===== src/rtl/tx_pkg.sv =====
// Shared constants, state encoding and RATE -> N_DBPS lookup for the 802.11a TX frame sequencer.
// Pure definitions with no logic and no latency; none of the contents take part in flow control.
package tx_pkg;

    localparam int          LEN_WIDTH      = 12;
    localparam int          PREAMBLE_BITS  = 96;
    localparam logic [6:0]  SCRAMBLER_SEED = 7'b1011101;
    localparam logic [7:0]  PREAMBLE_BYTE  = 8'hAA;

    localparam int SIGNAL_BITS  = 24;
    localparam int SERVICE_BITS = 16;
    localparam int TAIL_BITS    = 6;

    localparam logic [3:0] RATE_6M  = 4'b1101;
    localparam logic [3:0] RATE_9M  = 4'b1111;
    localparam logic [3:0] RATE_12M = 4'b0101;
    localparam logic [3:0] RATE_18M = 4'b0111;
    localparam logic [3:0] RATE_24M = 4'b1001;
    localparam logic [3:0] RATE_36M = 4'b1011;
    localparam logic [3:0] RATE_48M = 4'b0001;
    localparam logic [3:0] RATE_54M = 4'b0011;

    typedef enum logic [2:0] {
        ST_IDLE,
        ST_PREAMBLE,
        ST_SIGNAL,
        ST_SERVICE,
        ST_DATA,
        ST_TAIL,
        ST_PAD
    } state_t;

    // Returns 0 for codes that are not legal 802.11a rates.
    function automatic logic [7:0] ndbps(input logic [3:0] rate);
        case (rate)
            RATE_6M:  ndbps = 8'd24;
            RATE_9M:  ndbps = 8'd36;
            RATE_12M: ndbps = 8'd48;
            RATE_18M: ndbps = 8'd72;
            RATE_24M: ndbps = 8'd96;
            RATE_36M: ndbps = 8'd144;
            RATE_48M: ndbps = 8'd192;
            RATE_54M: ndbps = 8'd216;
            default:  ndbps = 8'd0;
        endcase
    endfunction

endpackage


===== src/rtl/tx_signal_field.sv =====
// Combinational SIGNAL field builder; bit 0 of the vector is the first bit on air.
// Zero latency; no handshake, the vector just follows the latched rate and length.
module tx_signal_field
    import tx_pkg::*;
(
    input  logic [3:0]           rate,
    input  logic [LEN_WIDTH-1:0] length,
    output logic [23:0]          signal_vec
);

    logic parity;

    assign parity     = ^{rate, length};
    assign signal_vec = {6'b000000, parity, length, 1'b0, rate[0], rate[1], rate[2], rate[3]};

endmodule


===== src/rtl/tx_frame_sequencer.sv =====
// Serialises one 802.11a PPDU (preamble, SIGNAL, SERVICE, PSDU, tail, pad); first bit 1 cycle after Start.
// Bits move on BitValid&BitReady and hold while BitReady is low; DATA underruns drop BitValid until a byte arrives.
module tx_frame_sequencer
    import tx_pkg::*;
(
    input  logic                 Clock,
    input  logic                 Reset,
    input  logic                 Start,
    input  logic [3:0]           Rate,
    input  logic [LEN_WIDTH-1:0] Length,
    input  logic [7:0]           DataByte,
    input  logic                 DataValid,
    output logic                 DataReady,
    output logic                 BitOut,
    output logic                 BitValid,
    input  logic                 BitReady,
    output logic                 ScrambleEn,
    output logic                 SeedLoad,
    output logic [6:0]           SeedValue,
    output logic                 Busy,
    output logic                 Done,
    output logic                 Error
);

    state_t               state, state_nxt;
    logic [3:0]           rate_q;
    logic [LEN_WIDTH-1:0] len_q;
    logic [7:0]           pre_cnt;
    logic [4:0]           fld_cnt;
    logic [LEN_WIDTH+2:0] data_cnt;
    logic [7:0]           sym_cnt;
    logic [7:0]           buf_dat;
    logic                 buf_full;
    logic                 done_q;
    logic                 error_q;

    logic [23:0]          sig_vec;
    logic [7:0]           ndbps_q;
    logic [LEN_WIDTH+2:0] data_bits;
    logic [7:0]           cur_byte;
    logic [7:0]           sym_nxt;
    logic                 start_ok;
    logic                 rate_ok;
    logic                 xfer;
    logic                 field_last;
    logic                 last_bit;
    logic                 bit_out, bit_vld, scr_en, seed_ld, data_rdy;

    tx_signal_field u_signal_field (
        .rate       (rate_q),
        .length     (len_q),
        .signal_vec (sig_vec)
    );

    assign ndbps_q   = ndbps(rate_q);
    assign rate_ok   = (ndbps(Rate) != 8'd0);
    assign start_ok  = (state == ST_IDLE) && Start && !done_q;
    assign data_bits = {len_q, 3'b000};
    // An empty buffer passes DataByte straight through so byte boundaries cost no bubble.
    assign cur_byte  = buf_full ? buf_dat : DataByte;
    assign xfer      = bit_vld && BitReady;
    assign sym_nxt   = (sym_cnt == ndbps_q - 8'd1) ? 8'd0 : sym_cnt + 8'd1;

    always_ff @(posedge Clock or negedge Reset) begin
        if (!Reset) begin
            state <= ST_IDLE;
        end else begin
            state <= state_nxt;
        end
    end

    always_comb begin
        state_nxt  = state;
        bit_out    = 1'b0;
        bit_vld    = 1'b0;
        scr_en     = 1'b0;
        seed_ld    = 1'b0;
        data_rdy   = 1'b0;
        last_bit   = 1'b0;
        field_last = 1'b0;
        case (state)
            ST_IDLE: begin
                if (start_ok && rate_ok) begin
                    state_nxt = ST_PREAMBLE;
                end
            end
            ST_PREAMBLE: begin
                bit_vld = 1'b1;
                bit_out = PREAMBLE_BYTE[3'd7 - pre_cnt[2:0]];
                if (xfer && pre_cnt == 8'(PREAMBLE_BITS - 1)) begin
                    state_nxt = ST_SIGNAL;
                end
            end
            ST_SIGNAL: begin
                bit_vld    = 1'b1;
                bit_out    = sig_vec[fld_cnt];
                field_last = (fld_cnt == 5'(SIGNAL_BITS - 1));
                if (xfer && field_last) begin
                    seed_ld   = 1'b1;
                    state_nxt = ST_SERVICE;
                end
            end
            ST_SERVICE: begin
                bit_vld    = 1'b1;
                scr_en     = 1'b1;
                field_last = (fld_cnt == 5'(SERVICE_BITS - 1));
                if (xfer && field_last) begin
                    state_nxt = (len_q == '0) ? ST_TAIL : ST_DATA;
                end
            end
            ST_DATA: begin
                scr_en   = 1'b1;
                data_rdy = !buf_full && (data_cnt < data_bits);
                bit_vld  = buf_full || DataValid;
                bit_out  = cur_byte[data_cnt[2:0]];
                if (xfer && data_cnt == data_bits - 1'b1) begin
                    state_nxt = ST_TAIL;
                end
            end
            ST_TAIL: begin
                bit_vld    = 1'b1;
                field_last = (fld_cnt == 5'(TAIL_BITS - 1));
                if (xfer && field_last) begin
                    if (sym_nxt == 8'd0) begin
                        last_bit  = 1'b1;
                        state_nxt = ST_IDLE;
                    end else begin
                        state_nxt = ST_PAD;
                    end
                end
            end
            ST_PAD: begin
                bit_vld = 1'b1;
                scr_en  = 1'b1;
                if (xfer && sym_nxt == 8'd0) begin
                    last_bit  = 1'b1;
                    state_nxt = ST_IDLE;
                end
            end
            default: state_nxt = ST_IDLE;
        endcase
    end

    always_ff @(posedge Clock or negedge Reset) begin
        if (!Reset) begin
            rate_q   <= '0;
            len_q    <= '0;
            pre_cnt  <= '0;
            fld_cnt  <= '0;
            data_cnt <= '0;
            sym_cnt  <= '0;
            buf_dat  <= '0;
            buf_full <= 1'b0;
            done_q   <= 1'b0;
            error_q  <= 1'b0;
        end else begin
            done_q  <= last_bit;
            error_q <= start_ok && !rate_ok;
            if (start_ok) begin
                rate_q <= Rate;
                len_q  <= Length;
            end
            if (state == ST_IDLE) begin
                pre_cnt  <= '0;
                fld_cnt  <= '0;
                data_cnt <= '0;
                sym_cnt  <= '0;
                buf_full <= 1'b0;
            end else if (xfer) begin
                case (state)
                    ST_PREAMBLE: pre_cnt <= pre_cnt + 8'd1;
                    ST_SIGNAL:   fld_cnt <= field_last ? 5'd0 : fld_cnt + 5'd1;
                    ST_SERVICE: begin
                        fld_cnt <= field_last ? 5'd0 : fld_cnt + 5'd1;
                        sym_cnt <= sym_nxt;
                    end
                    ST_DATA: begin
                        data_cnt <= data_cnt + 1'b1;
                        sym_cnt  <= sym_nxt;
                        if (data_cnt[2:0] == 3'd7) begin
                            buf_full <= 1'b0;
                        end
                    end
                    ST_TAIL: begin
                        fld_cnt <= field_last ? 5'd0 : fld_cnt + 5'd1;
                        sym_cnt <= sym_nxt;
                    end
                    ST_PAD:  sym_cnt <= sym_nxt;
                    default: ;
                endcase
            end
            // Only reachable with the buffer empty, so it never races the clear above.
            if (data_rdy && DataValid) begin
                buf_dat  <= DataByte;
                buf_full <= 1'b1;
            end
        end
    end

    assign DataReady  = data_rdy;
    assign BitOut     = bit_out;
    assign BitValid   = bit_vld;
    assign ScrambleEn = scr_en;
    assign SeedLoad   = seed_ld;
    assign SeedValue  = SCRAMBLER_SEED;
    assign Busy       = (state != ST_IDLE);
    assign Done       = done_q;
    assign Error      = error_q;

endmodule


===== config.mk =====
export PLATFORM = ihp-sg13g2
export DESIGN_NAME = tx_frame_sequencer
export DESIGN_NICKNAME = d
export VERILOG_FILES = /design/src/rtl/tx_pkg.sv /design/src/rtl/tx_signal_field.sv /design/src/rtl/tx_frame_sequencer.sv
export SDC_FILE = /design/constraint.sdc
export NUM_CORES = 1
export LEC_CHECK = 0
export ABC_CLOCK_PERIOD_IN_PS = 1900
export BUFFER_PORTS_ARGS = -buffer_cell sg13g2_buf_2
export CORE_MARGIN = 24
export CORE_UTILIZATION = 30
export CTS_BUF_LIST = sg13g2_buf_2 sg13g2_buf_4 sg13g2_buf_8
export CTS_CLUSTER_SIZE = 4
export DETAILED_ROUTE_END_ITERATION = 8
export PLACE_DENSITY_LB_ADDON = 0.1
export SLEW_MARGIN = 20
export SYNTH_ARGS = -nofsm -noshare
export SYNTH_HDL_FRONTEND = slang
export SYNTH_HIERARCHICAL = 1
export SYNTH_SLANG_ARGS = --single-unit

===== constraint.sdc =====
create_clock -name Clock -period 1.9 [get_ports Clock]
set_input_delay 0.475 -clock Clock [delete_from_list [all_inputs] [get_ports Clock]]
set_output_delay 0.475 -clock Clock [all_outputs]
set_load 0.01 [all_outputs]

===== ihp-sg13g2_excerpts/config.mk =====
# Excerpt of ihp-sg13g2/config.mk
# A value set with ?= is a default, which the design's own settings replace.
export DONT_USE_CELLS += \
sg13g2_lgcp_1 \
sg13g2_sighold \
sg13g2_slgcp_1 \
sg13g2_dfrbp_2
export MIN_ROUTING_LAYER    ?= Metal2
export MAX_ROUTING_LAYER    ?= Metal5

===== ihp-sg13g2_excerpts/tech.lef =====
# Excerpt of ihp-sg13g2/lef/sg13g2_tech.lef
LAYER Metal2
  TYPE ROUTING ;
  DIRECTION VERTICAL ;
  PITCH 0.48 ;
  WIDTH 0.20 ;
END Metal2
LAYER Metal3
  TYPE ROUTING ;
  DIRECTION HORIZONTAL ;
  PITCH 0.42 ;
  WIDTH 0.20 ;
END Metal3
LAYER Metal4
  TYPE ROUTING ;
  DIRECTION VERTICAL ;
  PITCH 0.48 ;
  WIDTH 0.20 ;
END Metal4
LAYER Metal5
  TYPE ROUTING ;
  DIRECTION HORIZONTAL ;
  PITCH 0.42 ;
  WIDTH 0.20 ;
END Metal5
# Excerpt of ihp-sg13g2/lef/sg13g2_stdcell.lef
SITE CoreSite
  CLASS CORE ;
  SIZE 0.48 BY 3.78 ;
END CoreSite

===== ihp-sg13g2_excerpts/setRC.tcl =====
# Excerpt of ihp-sg13g2/setRC.tcl
# Resistance in kohm and capacitance in pF, per um of wire. Final timing uses extracted values instead.
set_layer_rc -layer Metal2 -resistance 2.53519E-03 -capacitance 1.69121E-04
set_layer_rc -layer Metal3 -resistance 1.54329E-03 -capacitance 1.82832E-04
set_layer_rc -layer Metal4 -resistance 6.31424E-04 -capacitance 1.66454E-04
set_layer_rc -layer Metal5 -resistance 6.84051E-04 -capacitance 8.57431E-05
set_wire_rc -signal -resistance 2.07259E-03 -capacitance 1.73072E-04
set_wire_rc -clock -resistance 2.48603E-03 -capacitance 1.44812E-04

===== ihp-sg13g2_excerpts/cells.lib =====
/* An excerpt, not the whole library; the values are those that the flow read. It holds, for a
   selection of cell families, the type with the most instances after synthesis of run 1. Some cells
   of the worst setup path after layout of run 1 are included. Some of that path's arcs have their
   delay table, in full. Of an arc's conditions, only those that set its delay on the path are kept.
   Other cells, attributes and tables are omitted. */
/* ihp-sg13g2/lib/sg13g2_stdcell_typ_1p20V_25C.lib */
library (sg13g2_stdcell_typ_1p20V_25C) {
  delay_model : table_lookup;
  capacitive_load_unit (1,pf);
  leakage_power_unit : "1pW";
  time_unit : "1ns";
  voltage_unit : "1V";
  nom_temperature : 25;
  nom_voltage : 1.2;
  operating_conditions (sg13g2_stdcell_typ_1p20V_25C) {
    process : 1;
    temperature : 25;
    voltage : 1.2;
  }
  lu_table_template (TIMING_DELAY_7x7ds1) {
    variable_1 : input_net_transition;
    variable_2 : total_output_net_capacitance;
  }
  cell (sg13g2_a22oi_1) {
    area : 10.8486;
    pin (Y) {
      direction : "output";
      function : "!((A1*A2)+(B1*B2))";
      timing () {
        related_pin : "A1";
        timing_sense : negative_unate;
        timing_type : combinational;
        when : "(A2 * B1)";
        cell_fall (TIMING_DELAY_7x7ds1) {
          index_1 ("0.0186, 0.0966, 0.174, 0.3294, 0.6408, 1.263, 2.5074");
          index_2 ("0.001, 0.0234, 0.039, 0.0648, 0.108, 0.18, 0.3");
          values ( \
            "0.0444888, 0.13967, 0.203851, 0.309468, 0.486088, 0.779738, 1.26916", \
            "0.0760862, 0.181709, 0.246306, 0.351995, 0.528418, 0.822452, 1.31172", \
            "0.0964667, 0.219119, 0.286968, 0.394017, 0.570446, 0.864198, 1.35382", \
            "0.125164, 0.278817, 0.357611, 0.473245, 0.653671, 0.947439, 1.43627", \
            "0.165257, 0.368365, 0.467166, 0.605635, 0.80794, 1.11461, 1.60538", \
            "0.218782, 0.495993, 0.626001, 0.805434, 1.05386, 1.40935, 1.93562", \
            "0.289321, 0.667657, 0.847273, 1.08691, 1.41549, 1.86299, 2.49097" \
          );
        }
      }
    }
    pin (A1) {
      direction : "input";
      capacitance : 0.00310361;
      rise_capacitance : 0.00308057;
      fall_capacitance : 0.00312665;
    }
    pin (A2) {
      direction : "input";
      capacitance : 0.00309569;
      rise_capacitance : 0.00314706;
      fall_capacitance : 0.00304433;
    }
    pin (B1) {
      direction : "input";
      capacitance : 0.00303787;
      rise_capacitance : 0.00317505;
      fall_capacitance : 0.0029007;
    }
    pin (B2) {
      direction : "input";
      capacitance : 0.00301539;
      rise_capacitance : 0.00307879;
      fall_capacitance : 0.002952;
    }
  }
  cell (sg13g2_and2_1) {
    area : 9.072;
    pin (X) {
      direction : "output";
      function : "(A*B)";
      timing () {
        related_pin : "B";
        timing_sense : positive_unate;
        timing_type : combinational;
        cell_rise (TIMING_DELAY_7x7ds1) {
          index_1 ("0.0186, 0.0966, 0.174, 0.3294, 0.6408, 1.263, 2.5074");
          index_2 ("0.001, 0.0234, 0.039, 0.0648, 0.108, 0.18, 0.3");
          values ( \
            "0.0708644, 0.139707, 0.183297, 0.254913, 0.374553, 0.573992, 0.906072", \
            "0.101782, 0.171414, 0.21506, 0.286705, 0.406499, 0.60576, 0.938076", \
            "0.12286, 0.19369, 0.237393, 0.309169, 0.428788, 0.628273, 0.960245", \
            "0.153264, 0.226618, 0.270243, 0.341977, 0.461873, 0.661303, 0.993491", \
            "0.194895, 0.275986, 0.319144, 0.390797, 0.510158, 0.709518, 1.04161", \
            "0.249501, 0.343695, 0.388548, 0.460117, 0.57928, 0.778562, 1.11102", \
            "0.321032, 0.436225, 0.485923, 0.559083, 0.679413, 0.879465, 1.2122" \
          );
        }
      }
    }
    pin (A) {
      direction : "input";
      capacitance : 0.00254256;
      rise_capacitance : 0.00254437;
      fall_capacitance : 0.00254074;
    }
    pin (B) {
      direction : "input";
      capacitance : 0.00253612;
      rise_capacitance : 0.0025895;
      fall_capacitance : 0.00248274;
    }
  }
  cell (sg13g2_buf_1) {
    area : 7.2576;
    cell_leakage_power : 110.317;
    pin (X) {
      direction : "output";
      function : "A";
    }
    pin (A) {
      direction : "input";
      capacitance : 0.00226339;
      rise_capacitance : 0.00229273;
      fall_capacitance : 0.00223405;
    }
  }
  cell (sg13g2_dfrbpq_1) {
    area : 48.9888;
    cell_leakage_power : 510.516;
    pin (Q) {
      direction : "output";
      function : "IQ";
    }
    pin (CLK) {
      direction : "input";
      capacitance : 0.00276968;
      rise_capacitance : 0.00296935;
      fall_capacitance : 0.00253673;
    }
    pin (D) {
      direction : "input";
      capacitance : 0.00141962;
      rise_capacitance : 0.00140953;
      fall_capacitance : 0.00142972;
    }
    pin (RESET_B) {
      direction : "input";
      capacitance : 0.00508666;
      rise_capacitance : 0.00509659;
      fall_capacitance : 0.00507838;
    }
    ff (IQ,IQN) {
      clear : "RESET_B'";
      clocked_on : "CLK";
      next_state : "D";
    }
  }
  cell (sg13g2_o21ai_1) {
    area : 9.072;
    cell_leakage_power : 126.64;
    pin (Y) {
      direction : "output";
      function : "!((A1+A2)*B1)";
    }
    pin (A1) {
      direction : "input";
      capacitance : 0.00337155;
      rise_capacitance : 0.00346418;
      fall_capacitance : 0.00327892;
    }
    pin (A2) {
      direction : "input";
      capacitance : 0.0033406;
      rise_capacitance : 0.00352754;
      fall_capacitance : 0.00315366;
    }
    pin (B1) {
      direction : "input";
      capacitance : 0.00320963;
      rise_capacitance : 0.00329962;
      fall_capacitance : 0.00311964;
    }
  }
}

# Cells and area after synthesis of run 1, for the excerpt's cell types

Instances and area:

| cell type        | count | total area (um^2) |
|---|---|---|
| o21ai_1          | 70    | 635.0 |
| dfrbpq_1         | 66    | 3233.3 |
| buf_1            | 53    | 384.7 |
| and2_1           | 11    | 99.8 |
| a22oi_1          | 5     | 54.2 |
| other types (30) | 399   | 4552.3 |
| total            | 604   | 8959.3 |

# Slew, load and delay along the final worst setup path of run 1

Loads are pin plus wire capacitance. Wire resistance can move a delay away from a plain table lookup.

Kind: register -> output
Clock arrival at the launching flip-flop: 0.2332 ns

Arcs:

| cell type | timing arc | transitions  | input wire delay (ns) | slew at the input (ns) | fanout | load (pF) | cell delay (ns) | output arrival (ns) |
|---|---|---|---|---|---|---|---|---|
| dfrbpq_2  | CLK to Q   | rise to rise | 0.0000                | 0.0295                 | 2      | 0.0093    | 0.1857          | 0.4190 |
| xnor2_1   | A to Y     | rise to rise | 0.0001                | 0.0336                 | 1      | 0.0096    | 0.1106          | 0.5296 |
| xnor2_1   | A to Y     | rise to rise | 0.0002                | 0.1075                 | 1      | 0.0066    | 0.1243          | 0.6541 |
| xnor2_1   | A to Y     | rise to rise | 0.0000                | 0.0892                 | 1      | 0.0123    | 0.1481          | 0.8022 |
| xnor2_1   | A to Y     | rise to rise | 0.0003                | 0.1330                 | 1      | 0.0036    | 0.1220          | 0.9245 |
| mux4_1    | A1 to X    | rise to rise | 0.0000                | 0.0698                 | 1      | 0.0052    | 0.1712          | 1.0958 |
| mux4_1    | A1 to X    | rise to rise | 0.0001                | 0.0440                 | 1      | 0.0030    | 0.1518          | 1.2476 |
| and2_1    | B to X     | rise to rise | 0.0000                | 0.0371                 | 1      | 0.0071    | 0.0970          | 1.3447 |
| a22oi_1   | A1 to Y    | rise to fall | 0.0001                | 0.0428                 | 1      | 0.0056    | 0.0743          | 1.4191 |
| o21ai_1   | A1 to Y    | fall to rise | 0.0001                | 0.0869                 | 1      | 0.0053    | 0.1228          | 1.5420 |
| buf_2     | A to X     | rise to rise | 0.0001                | 0.0997                 | 1      | 0.0158    | 0.1173          | 1.6594 |

Arrival: 1.6598 ns
Required time: 1.4250 ns
Slack: -0.2348 ns

==> impl_metrics.env, run 1 <==
export IMPL_finalMaxSlewViolations=0
export IMPL_worstPathArrival_ns=1.66
export IMPL_grt_pass1_vias=4366
export IMPL_drtIter0Drc=208
export IMPL_slew_headroom_pct=87.98
export IMPL_r2r_end="buf_dat[4]$_DFFE_PN0P_"
export IMPL_timing_rr_start="state[2]$_DFFE_PN0P_"
export IMPL_io_buffers=36
export IMPL_p_per_area_nw_per_um2=419.6
export IMPL_ys_seq_elements=66
export IMPL_cts_htree_levels=4
export IMPL_netSwitchingFraction_pct=23.66
export IMPL_rsz0062_at_grt="true"
export IMPL_area_growth_pct=6.582
export IMPL_place_congestion=0.5273
export IMPL_crit_type="flip-flop to output port"
export IMPL_grt_util_all_layers_pct=5.348
export IMPL_outcome="finished with violations"
export IMPL_start_util_pct=30.48
export IMPL_dp_slack_ns=-0.000004441
export IMPL_slowest_delay_ns=0.19
export IMPL_max_freq_mhz=468.4
export IMPL_dieWidth_um=220.8
export IMPL_ys_seq_area_share_pct=36.09
export IMPL_clock_path_buffers=2
export IMPL_final_nets=685
export IMPL_grt_pass1_wl_mm=29.26
export IMPL_antennaDiodeCount=0
export IMPL_dieArea_um2=48760
export IMPL_seqPwrFrac_pct=53.8
export IMPL_min_period_ns=2.135
export IMPL_crit_buf_inv=1
export IMPL_wl_per_cell_um=28.32
export IMPL_synth_cells=604
export IMPL_min_path_type="flip-flop to flip-flop"
export IMPL_tightest_slew_ns=0.3014
export IMPL_ys_warn_count=4
export IMPL_syn_area_um2=8960
export IMPL_num_vias=4189
export IMPL_p_total_w=0.004007
export IMPL_violations="max-fanout violations, negative setup slack"
export IMPL_rows=45
export IMPL_worst_hold_path_endpoint="sym_cnt[6]$_DFFE_PN0P_"
export IMPL_viasPerCell=6.271
export IMPL_cts_root_buf="buf_8"
export IMPL_clockPowerShare_pct=28.1
export IMPL_peakVddDrop_mv=2.610
export IMPL_critPathCaptureType="output port"
export IMPL_finalHoldViolCount=0
export IMPL_setup_violations=1
export IMPL_taps=0
export IMPL_maxCapViolCount=0
export IMPL_die_h_um=220.8
export IMPL_critPathLaunchType="flip-flop"
export IMPL_hp_start="sym_cnt[6]$_DFFE_PN0P_"
export IMPL_cts_inserted_buffers=17
export IMPL_layout_setup_ws_ns=-0.2348
export IMPL_cts_sinks=66
export IMPL_switchingPower_w=0.0009480
export IMPL_ios=44
export IMPL_p_comb_share_pct=18.1
export IMPL_first_pass_iters=4
export IMPL_grt_max_degree=17
export IMPL_drive_above_1_share_pct=11.68
export IMPL_required_ns=1.42
export IMPL_core_um2=29390
export IMPL_synth_cell_types=35
export IMPL_grt_overflow=0
export IMPL_p_int_w=0.003057
export IMPL_crit_path_cell_trace="xnor2_1 -> xnor2_1 -> xnor2_1 -> xnor2_1 -> mux4_1 -> mux4_1 -> and2_1 -> a22oi_1 -> o21ai_1 -> buf_2"
export IMPL_period_share_pct=112.4
export IMPL_reg2regPathDepth=7
export IMPL_cts_tree="built"
export IMPL_p_leak_nw=1270
export IMPL_crit_fanout=2
export IMPL_clkLatencyLatePin_ns=0.24
export IMPL_cp_top_family="XOR/XNOR gates"
export IMPL_route_detailed_drc=0
export IMPL_dp_hpwl_mm=14.90
export IMPL_final_setup_tns_ns=-0.2348
export IMPL_r2r_setup_slack_ns=0.23
export IMPL_avgSynthCellArea_um2=14.83
export IMPL_utilization_pct=32.49
export IMPL_cpMostUsedCell="xnor2_1"
export IMPL_grt_antenna_before_repair=0
export IMPL_ant_nets=0
export IMPL_routed_wirelength_mm=18.92
export IMPL_fin_worst_skew_ns=0.007324
export IMPL_min_path_cells=1
export IMPL_drv_fanout=1
export IMPL_crit_slowest_cell="dfrbpq_2"
export IMPL_path_clk_slew_ns=0.03
==> metrics by stage <==
step	instances	cell area [µm²]	hold WS (ns)
finish	668	9549	0.3116
global route	668	9549	0.3209
CTS	667	9497	0.3124
detailed placement	636	9005	0.3011
global placement	636	9005	0.2993
floorplan	615	9039	0.2831
==> cells in the final DEF, fill, tap and decap left out, drive strengths merged, types with 9 or more instances in the layout <==
cell    synthesis  routed
nor4           14      14
nand4          12      12
nor3           12      12
o21ai          70      70
and2           11      11
xnor2          20      20
a21o           12      12
nor2           32      32
nor2b          23      23
buf            85     124
nand2b         27      27
or2            13      13
dfrbpq         66      66
inv            22      36
nand2          43      43
a21oi          34      34
mux4           12      12
tielo           2       9
mux2           25      25
nand3          31      31
==> power by group through the flow <==
stage               Sequential (W)  Combinational (W)  Clock (W)
detailed placement         0.00217           0.000726          0
floorplan                  0.00208           0.000705          0
global placement           0.00217           0.000724          0
CTS                        0.00216           0.000731    0.00115
global route               0.00217           0.000808    0.00121
finish                     0.00215           0.000726    0.00113
==> synthesized netlist by cell type, drive strengths merged <==
library cell | number | area [µm²]
tielo | 2 | 14.52
dfrbpq | 66 | 3233
or4 | 5 | 72.58
tiehi | 1 | 7.258
or3 | 3 | 38.10
o21ai | 70 | 635.0
nor2b | 23 | 208.7
mux4 | 12 | 457.2
nand4 | 12 | 130.6
nand2 | 43 | 312.1
a22oi | 5 | 54.24
xnor2 | 20 | 290.3
a21oi | 34 | 308.4
nor3 | 12 | 108.9
and2 | 11 | 99.79
nor4 | 14 | 174.2
and3 | 5 | 63.50
or2 | 13 | 117.9
inv | 22 | 121.6
mux2 | 25 | 453.6
nand3b | 6 | 76.20
xor2 | 8 | 116.1
a221oi | 2 | 29.03
a21o | 12 | 152.4
nand2b | 27 | 244.9
and4 | 3 | 43.55
buf | 85 | 881.8
nor2 | 32 | 232.2
nand3 | 31 | 281.2
==> cells by family (layout without fill, tap and decap cells) <==
logic type	after synthesis	in the layout	share of synthesized area, %
and+or+nand+nor	240	240	24.61
AOI/OAI and AO/OA	123	123	13.16
buffers and inverters	107	160	11.20
DFF	66	66	36.09
muxes	37	37	10.17
xor gates and xnor gates	28	28	4.536
other	3	14	0.2430
==> layout make-up <==
class	instances	area, µm²
fillers	1998	19840
multi-input cells	428	4723
clock inverters	14	76.20
clock buffers	17	401.0
inverters	22	121.6
repair buffers	107	881.8
flip-flops and latches	66	3244
tie cells	14	101.6
==> layer usage <==
layer	wire length, µm	vias to the layer above	GRT usage [%]
Metal1	-	2217	-
Metal2	9987	1918	12.93
Metal3	8635	54	8.870
Metal4	294	0	0
Metal5	0	-	0
==> registers in the layout (all words and copies together) (netlist names), 3 cells and up <==
name      flops
rate_q        4
data_cnt     15
len_q        12
fld_cnt       5
sym_cnt       8
pre_cnt       8
buf_dat       8
state         3
==> worst max path at each step <==
stage	endpoint	slack (ns)	start	depth (start not counted)
6_report	BitOut	-0.23	len_q[3]$_DFFE_PN0P_	10
5_1_grt	BitOut	-0.37	len_q[10]$_DFFE_PN0P_	10
4_1_cts	BitOut	-0.26	len_q[2]$_DFFE_PN0P_	10
3_5_place_dp	BitOut	-0.000004	len_q[11]$_DFFE_PN0P_	10
3_3_place_gp	BitOut	0.007	len_q[6]$_DFFE_PN0P_	10
2_1_floorplan	BitOut	0.11	rate_q[2]$_DFFE_PN0P_	10
==> timing repair <==
| action | 4_1_cts | 5_1_grt |
|---|---|---|
| endpoints found under the hold margin | 0 | 0 |
| endpoints found under the setup margin | 2 | 4 |
| pin swaps | 1 | 14 |
| hold buffers | 0 | 0 |
| gates resized for setup | 6 | 12 |
| setup buffers | 0 | 1 |
No activity file was read; power rests on OpenSTA's default activity.
==> run 2: changes to the inputs <==
--- a/config.mk
+++ b/config.mk
@@ -7,6 +7,7 @@
 export LEC_CHECK = 0
 export ABC_CLOCK_PERIOD_IN_PS = 1900
 export BUFFER_PORTS_ARGS = -buffer_cell sg13g2_buf_2
+export CORE_ASPECT_RATIO = 2
 export CORE_MARGIN = 24
 export CORE_UTILIZATION = 30
 export CTS_BUF_LIST = sg13g2_buf_2 sg13g2_buf_4 sg13g2_buf_8
==> run 2 against run 1 <==
Against the previous run:
- cell count grew 0.15%
- the flow still finishes with violations (max-fanout violations, negative setup slack)
- highest routed layer unchanged
- sequential cell count is the same
- maximum frequency grew 0.98%
- sequential share of layout area shrank 0.096 points
- clock skew shrank 0.00085 ns
- count of clock-buffer cells in the layout is the same
==> impl_metrics.env, run 2 (same netlist as run 1, synthesis figures left out) <==
export IMPL_p_total_w=0.004030
export IMPL_switchingPower_w=0.0009699
export IMPL_period_share_pct=111.3
export IMPL_grt_util_all_layers_pct=5.872
export IMPL_layout_setup_ws_ns=-0.2141
export IMPL_reg2regPathDepth=7
export IMPL_largest_register_ffs=15
export IMPL_metal4_usage_pct=0
export IMPL_cts_htree_levels=4
export IMPL_hold_worst_slack_ns=0.3161
export IMPL_p_comb_share_pct=18.4
export IMPL_clkLatencyLatePin_ns=0.23
export IMPL_cts_inserted_buffers=17
export IMPL_start_util_pct=30.38
export IMPL_final_cell_mix="o21ai_1, dfrbpq_1, buf_1, buf_2, nand2_1"
export IMPL_p_leak_nw=1273
export IMPL_slowest_delay_ns=0.21
export IMPL_grt_antenna_before_repair=0
export IMPL_drv_fanout=1
export IMPL_p_per_area_nw_per_um2=421.3
export IMPL_required_ns=1.42
export IMPL_seqPwrFrac_pct=54.1
export IMPL_dp_hpwl_mm=17.01
export IMPL_cts_hold_buf=0
export IMPL_crit_path_cell_trace="xnor2_1 -> xnor2_1 -> xnor2_1 -> xnor2_1 -> mux4_1 -> mux4_1 -> and2_1 -> a22oi_1 -> o21ai_1 -> buf_2"
export IMPL_drtIter0Drc=220
export IMPL_ios=44
export IMPL_fin_worst_skew_ns=0.006470
export IMPL_critPathLaunchType="flip-flop"
export IMPL_grt_pass1_vias=4308
export IMPL_grt_overflow=0
export IMPL_setup_violations=1
export IMPL_violations="max-fanout violations, negative setup slack"
export IMPL_final_setup_tns_ns=-0.2141
export IMPL_utilization_pct=32.43
export IMPL_path_depth=10
export IMPL_grt_max_degree=17
export IMPL_cpMostUsedCell="xnor2_1"
export IMPL_r2r_setup_slack_ns=0.17
export IMPL_area_growth_pct=6.764
export IMPL_regMostFlops="data_cnt"
export IMPL_cts_root_buf="buf_8"
export IMPL_taps=0
export IMPL_min_period_ns=2.114
export IMPL_min_path_type="flip-flop to flip-flop"
export IMPL_clockPowerShare_pct=27.5
export IMPL_grt_pass1_wl_mm=31.85
export IMPL_tightest_slew_ns=0.3641
export IMPL_wl_per_cell_um=31.13
export IMPL_grt_busiest_layer="Metal2"
export IMPL_ant_nets=0
export IMPL_crit_buf_inv=1
export IMPL_p_int_w=0.003059
export IMPL_core_um2=29490
export IMPL_min_path_cells=2
export IMPL_cts_sinks=66
export IMPL_reg_top3="data_cnt: 15 flops, len_q: 12 flops"
export IMPL_path_clk_slew_ns=0.03
export IMPL_final_cells=669
export IMPL_crit_fanout=2
export IMPL_dp_cells=638
export IMPL_cp_top_family="XOR/XNOR gates"
export IMPL_dieArea_um2=49770
export IMPL_viasPerCell=6.516
export IMPL_critPathCaptureType="output port"
export IMPL_clock_path_buffers=2
export IMPL_peakVddDrop_mv=2.838
export IMPL_final_nets=686
export IMPL_worstPathArrival_ns=1.64
export IMPL_max_freq_mhz=473.0
export IMPL_antennaDiodeCount=0
export IMPL_layout_commonest_cell="o21ai_1"
export IMPL_place_congestion=0.4896
export IMPL_netSwitchingFraction_pct=24.07
export IMPL_num_vias=4359
export IMPL_cts_tree="built"
export IMPL_first_pass_iters=4
export IMPL_drive_above_1_share_pct=11.96
export IMPL_rows=64
export IMPL_outcome="finished with violations"
export IMPL_die_h_um=292.4
export IMPL_rsz0062_at_grt="true"
export IMPL_crit_type="flip-flop to output port"
export IMPL_finalMaxSlewViolations=0
export IMPL_slew_headroom_pct=85.48
export IMPL_metal3_usage_pct=7.424
export IMPL_finalHoldViolCount=0
export IMPL_crit_slowest_cell="dfrbpq_1"
export IMPL_io_buffers=36
export IMPL_route_detailed_drc=0
export IMPL_metal2_usage_pct=17.11
export IMPL_dieWidth_um=170.2
export IMPL_maxCapViolCount=0
export IMPL_routed_wirelength_mm=20.82
## run 2: changes by cell type in the layout (fill, tap and decap cells not counted), sizes merged
cell	previous run	this run
buf	124	125
## run 2: worst paths after layout
kind,startpoint,to
worst max-delay path,len_q[0]$_DFFE_PN0P_,BitOut
worst min-delay path,pre_cnt[4]$_DFFE_PN0P_,pre_cnt[4]$_DFFE_PN0P_
worst max register to register,state[2]$_DFFE_PN0P_,buf_dat[5]$_DFFE_PN0P_
worst min register to register,pre_cnt[4]$_DFFE_PN0P_,pre_cnt[4]$_DFFE_PN0P_
max in group asynchronous,Reset,len_q[10]$_DFFE_PN0P_
min in group asynchronous,Reset,sym_cnt[0]$_DFFE_PN0P_
## run 2: repair_timing
action	in CTS	in global routing
setup endpoints to repair	2	2
pin swaps	6	5
resized for setup	3	16
setup buffers	0	0
## run 2: per-stage QoR
step           setup WS (ns)  area (µm²)
2_1_floorplan         0.1075        9039
3_5_place_dp         0.03721        9027
5_1_grt              -0.3372        9566
6_report             -0.2141        9566
4_1_cts              -0.2413        9509
3_3_place_gp         0.02472        9027
## run 2: worst register-to-register path, delay by kind of cell (launching register included)
family / cells / stage delay (ns)
simple gates: 3 / 0.74
buf+inv: 2 / 0.27
flops: 1 / 0.22
compound gates: 1 / 0.19
mux: 1 / 0.19
## run 2: layout make-up
cell class	count	area [µm²]
Fill cell	2037	19930
Tie cell	14	101.6
Clock inverter	14	76.20
Clock buffer	17	401.0
Inverter	22	121.6
Timing Repair Buffer	108	899.9
Multi-Input combinational cell	428	4725
Sequential cell	66	3241
## run 2: power groups by stage
stage               registers, W  logic [W]  clock network [W]
detailed placement       0.00219   0.000747                  0
floorplan                0.00208   0.000705                  0
global route             0.00220   0.000829            0.00120
global placement         0.00219   0.000735                  0
finish                   0.00218   0.000743            0.00111
CTS                      0.00218   0.000751            0.00114
## run 2: metal layers
metal   routed length (µm)  part of all wire, %
Metal4                 540                  2.6
Metal2               12760                   61
Metal5                   0                    0
Metal3                7522                   36
==> run 3: changes to the inputs <==
--- a/config.mk
+++ b/config.mk
@@ -13,7 +13,7 @@
 export CTS_BUF_LIST = sg13g2_buf_2 sg13g2_buf_4 sg13g2_buf_8
 export CTS_CLUSTER_SIZE = 4
 export DETAILED_ROUTE_END_ITERATION = 8
-export PLACE_DENSITY_LB_ADDON = 0.1
+export REMOVE_ABC_BUFFERS = 1
 export SLEW_MARGIN = 20
 export SYNTH_ARGS = -nofsm -noshare
 export SYNTH_HDL_FRONTEND = slang
==> run 3 against run 2 <==
Against the previous run:
- the run still ends with max-fanout violations, negative setup slack unresolved
- routed wire length fell by 8.0%
- sequential cell count did not move
- combinational power fell by 2%
- total power fell by 0.63%
- critical path type unchanged
- critical endpoint unchanged
- largest power group unchanged
- highest routed layer unchanged
==> impl_metrics.env, run 3 (same netlist as run 1, synthesis figures left out) <==
export IMPL_grt_pass1_vias=4194
export IMPL_area_growth_pct=6.521
export IMPL_first_pass_iters=4
export IMPL_p_leak_nw=1276
export IMPL_finalHoldViolCount=0
export IMPL_drtIter0Drc=302
export IMPL_required_ns=1.42
export IMPL_p_total_w=0.004005
export IMPL_io_buffers=36
export IMPL_min_path_cells=2
export IMPL_peakVddDrop_mv=4.709
export IMPL_final_cell_mix="o21ai_1, dfrbpq_1, buf_1, buf_2, nand2_1"
export IMPL_min_path_type="flip-flop to flip-flop"
export IMPL_dieArea_um2=49770
export IMPL_antennaDiodeCount=0
export IMPL_cts_tree="built"
export IMPL_grt_overflow=0
export IMPL_final_cells=671
export IMPL_ios=44
export IMPL_hold_worst_slack_ns=0.3146
export IMPL_largest_register_ffs=15
export IMPL_setup_worst_path_start="len_q[2]$_DFFE_PN0P_"
export IMPL_core_um2=29490
export IMPL_dp_slack_ns=0.02655
export IMPL_dp_hpwl_mm=15.32
export IMPL_max_freq_mhz=473.5
export IMPL_fin_worst_skew_ns=0.005919
export IMPL_clkLatencyLatePin_ns=0.23
export IMPL_cts_root_buf="buf_8"
export IMPL_r2r_setup_slack_ns=0.22
export IMPL_critPathCaptureType="output port"
export IMPL_route_detailed_drc=0
export IMPL_outcome="finished with violations"
export IMPL_grt_pass1_wl_mm=29.35
export IMPL_rsz0062_at_grt="true"
export IMPL_routed_wirelength_mm=19.16
export IMPL_endpoint="BitOut"
export IMPL_regMostFlops="data_cnt"
export IMPL_cts_inserted_buffers=17
export IMPL_metal3_usage_pct=6.499
export IMPL_metal4_usage_pct=0
export IMPL_path_clk_slew_ns=0.03
export IMPL_crit_type="flip-flop to output port"
export IMPL_finalMaxSlewViolations=0
export IMPL_grt_antenna_before_repair=0
export IMPL_r2r_end="buf_dat[2]$_DFFE_PN0P_"
export IMPL_slew_headroom_pct=86.20
export IMPL_min_period_ns=2.112
export IMPL_tightest_slew_ns=0.3459
export IMPL_period_share_pct=111.2
export IMPL_timing_rr_start="state[2]$_DFFE_PN0P_"
export IMPL_drive_above_1_share_pct=10.43
export IMPL_stdcell_area_um2=9544
export IMPL_final_nets=688
export IMPL_worstPathArrival_ns=1.64
export IMPL_wl_per_cell_um=28.55
export IMPL_reg2regPathDepth=7
export IMPL_taps=0
export IMPL_ant_nets=0
export IMPL_viasPerCell=6.593
export IMPL_cts_htree_levels=4
export IMPL_crit_fanout=2
export IMPL_violations="max-fanout violations, negative setup slack"
export IMPL_setup_violations=1
export IMPL_metal2_usage_pct=15.74
export IMPL_grt_util_all_layers_pct=5.309
export IMPL_drv_fanout=1
export IMPL_place_congestion=0.4985
export IMPL_critPathLaunchType="flip-flop"
export IMPL_grt_max_degree=17
export IMPL_cts_sinks=66
export IMPL_reg_top3="data_cnt: 15 flops, len_q: 12 flops"
export IMPL_dp_cells=639
export IMPL_maxCapViolCount=0
export IMPL_start_util_pct=30.38
export IMPL_layout_commonest_cell="o21ai_1"
export IMPL_dieWidth_um=170.2
export IMPL_rows=64
export IMPL_p_per_area_nw_per_um2=419.6
export IMPL_placed_cell_area_um2=9045
export IMPL_num_vias=4424
export IMPL_die_h_um=292.4
export IMPL_layout_setup_ws_ns=-0.2119
export IMPL_clock_path_buffers=2
export IMPL_grt_busiest_layer="Metal2"
==> run 3: cell type report <==
cell class              count  area (µm²)
clock buffers              17       401.0
clock inverters            14       76.20
fillers                  2012       19950
inverters                  22       121.6
multi-input cells         428        4701
flip-flops and latches     66        3239
tie cells                  14       101.6
repair buffers            110       903.6
==> run 3: power by group <==
part / internal, W / switching [W]
sequential: 0.00203 / 0.000138
combinational: 0.000357 / 0.000368
clock: 0.000672 / 0.000438
==> run 3: metrics by stage <==
stage / util [%] / TNS [ns]
floorplan: - / 0
global placement: 30.67 / 0
detailed placement: 30.67 / 0
CTS: 32.28 / -0.2254
global route: 32.36 / -0.4507
finish: 32.36 / -0.2119
==> run 3: worst min path at each step <==
stage                           start                      to  slack, ns
2_1_floorplan  pre_cnt[4]$_DFFE_PN0P_  pre_cnt[4]$_DFFE_PN0P_       0.28
3_3_place_gp   pre_cnt[4]$_DFFE_PN0P_  pre_cnt[4]$_DFFE_PN0P_       0.30
3_5_place_dp   pre_cnt[4]$_DFFE_PN0P_  pre_cnt[4]$_DFFE_PN0P_       0.31
4_1_cts        pre_cnt[4]$_DFFE_PN0P_  pre_cnt[4]$_DFFE_PN0P_       0.31
5_1_grt        buf_dat[3]$_DFFE_PN0P_  buf_dat[3]$_DFFE_PN0P_       0.33
6_report       pre_cnt[4]$_DFFE_PN0P_  pre_cnt[4]$_DFFE_PN0P_       0.31
==> run 3: timing repair <==
action,4_1_cts,5_1_grt
hold buffers,0,0
setup buffers,0,1
resized for setup,0,8
pin swaps,3,7
setup endpoints to repair,1,3
==> run 3: metal layers <==
metal	part of all wire, %	up-vias	routed length (µm)
Metal1	-	2225	-
Metal2	57	2021	11010
Metal3	36	178	6919
Metal4	6.4	0	1230
Metal5	0	-	0
==> run 3: critical path: stages (launching register included) <==
cell and delay (ns):
dfrbpq_2 0.19, xnor2_1 0.11, xnor2_1 0.12, xnor2_1 0.13
xnor2_1 0.11, mux4_1 0.17, mux4_1 0.17, and2_1 0.10
a22oi_1 0.07, o21ai_1 0.11, buf_2 0.12
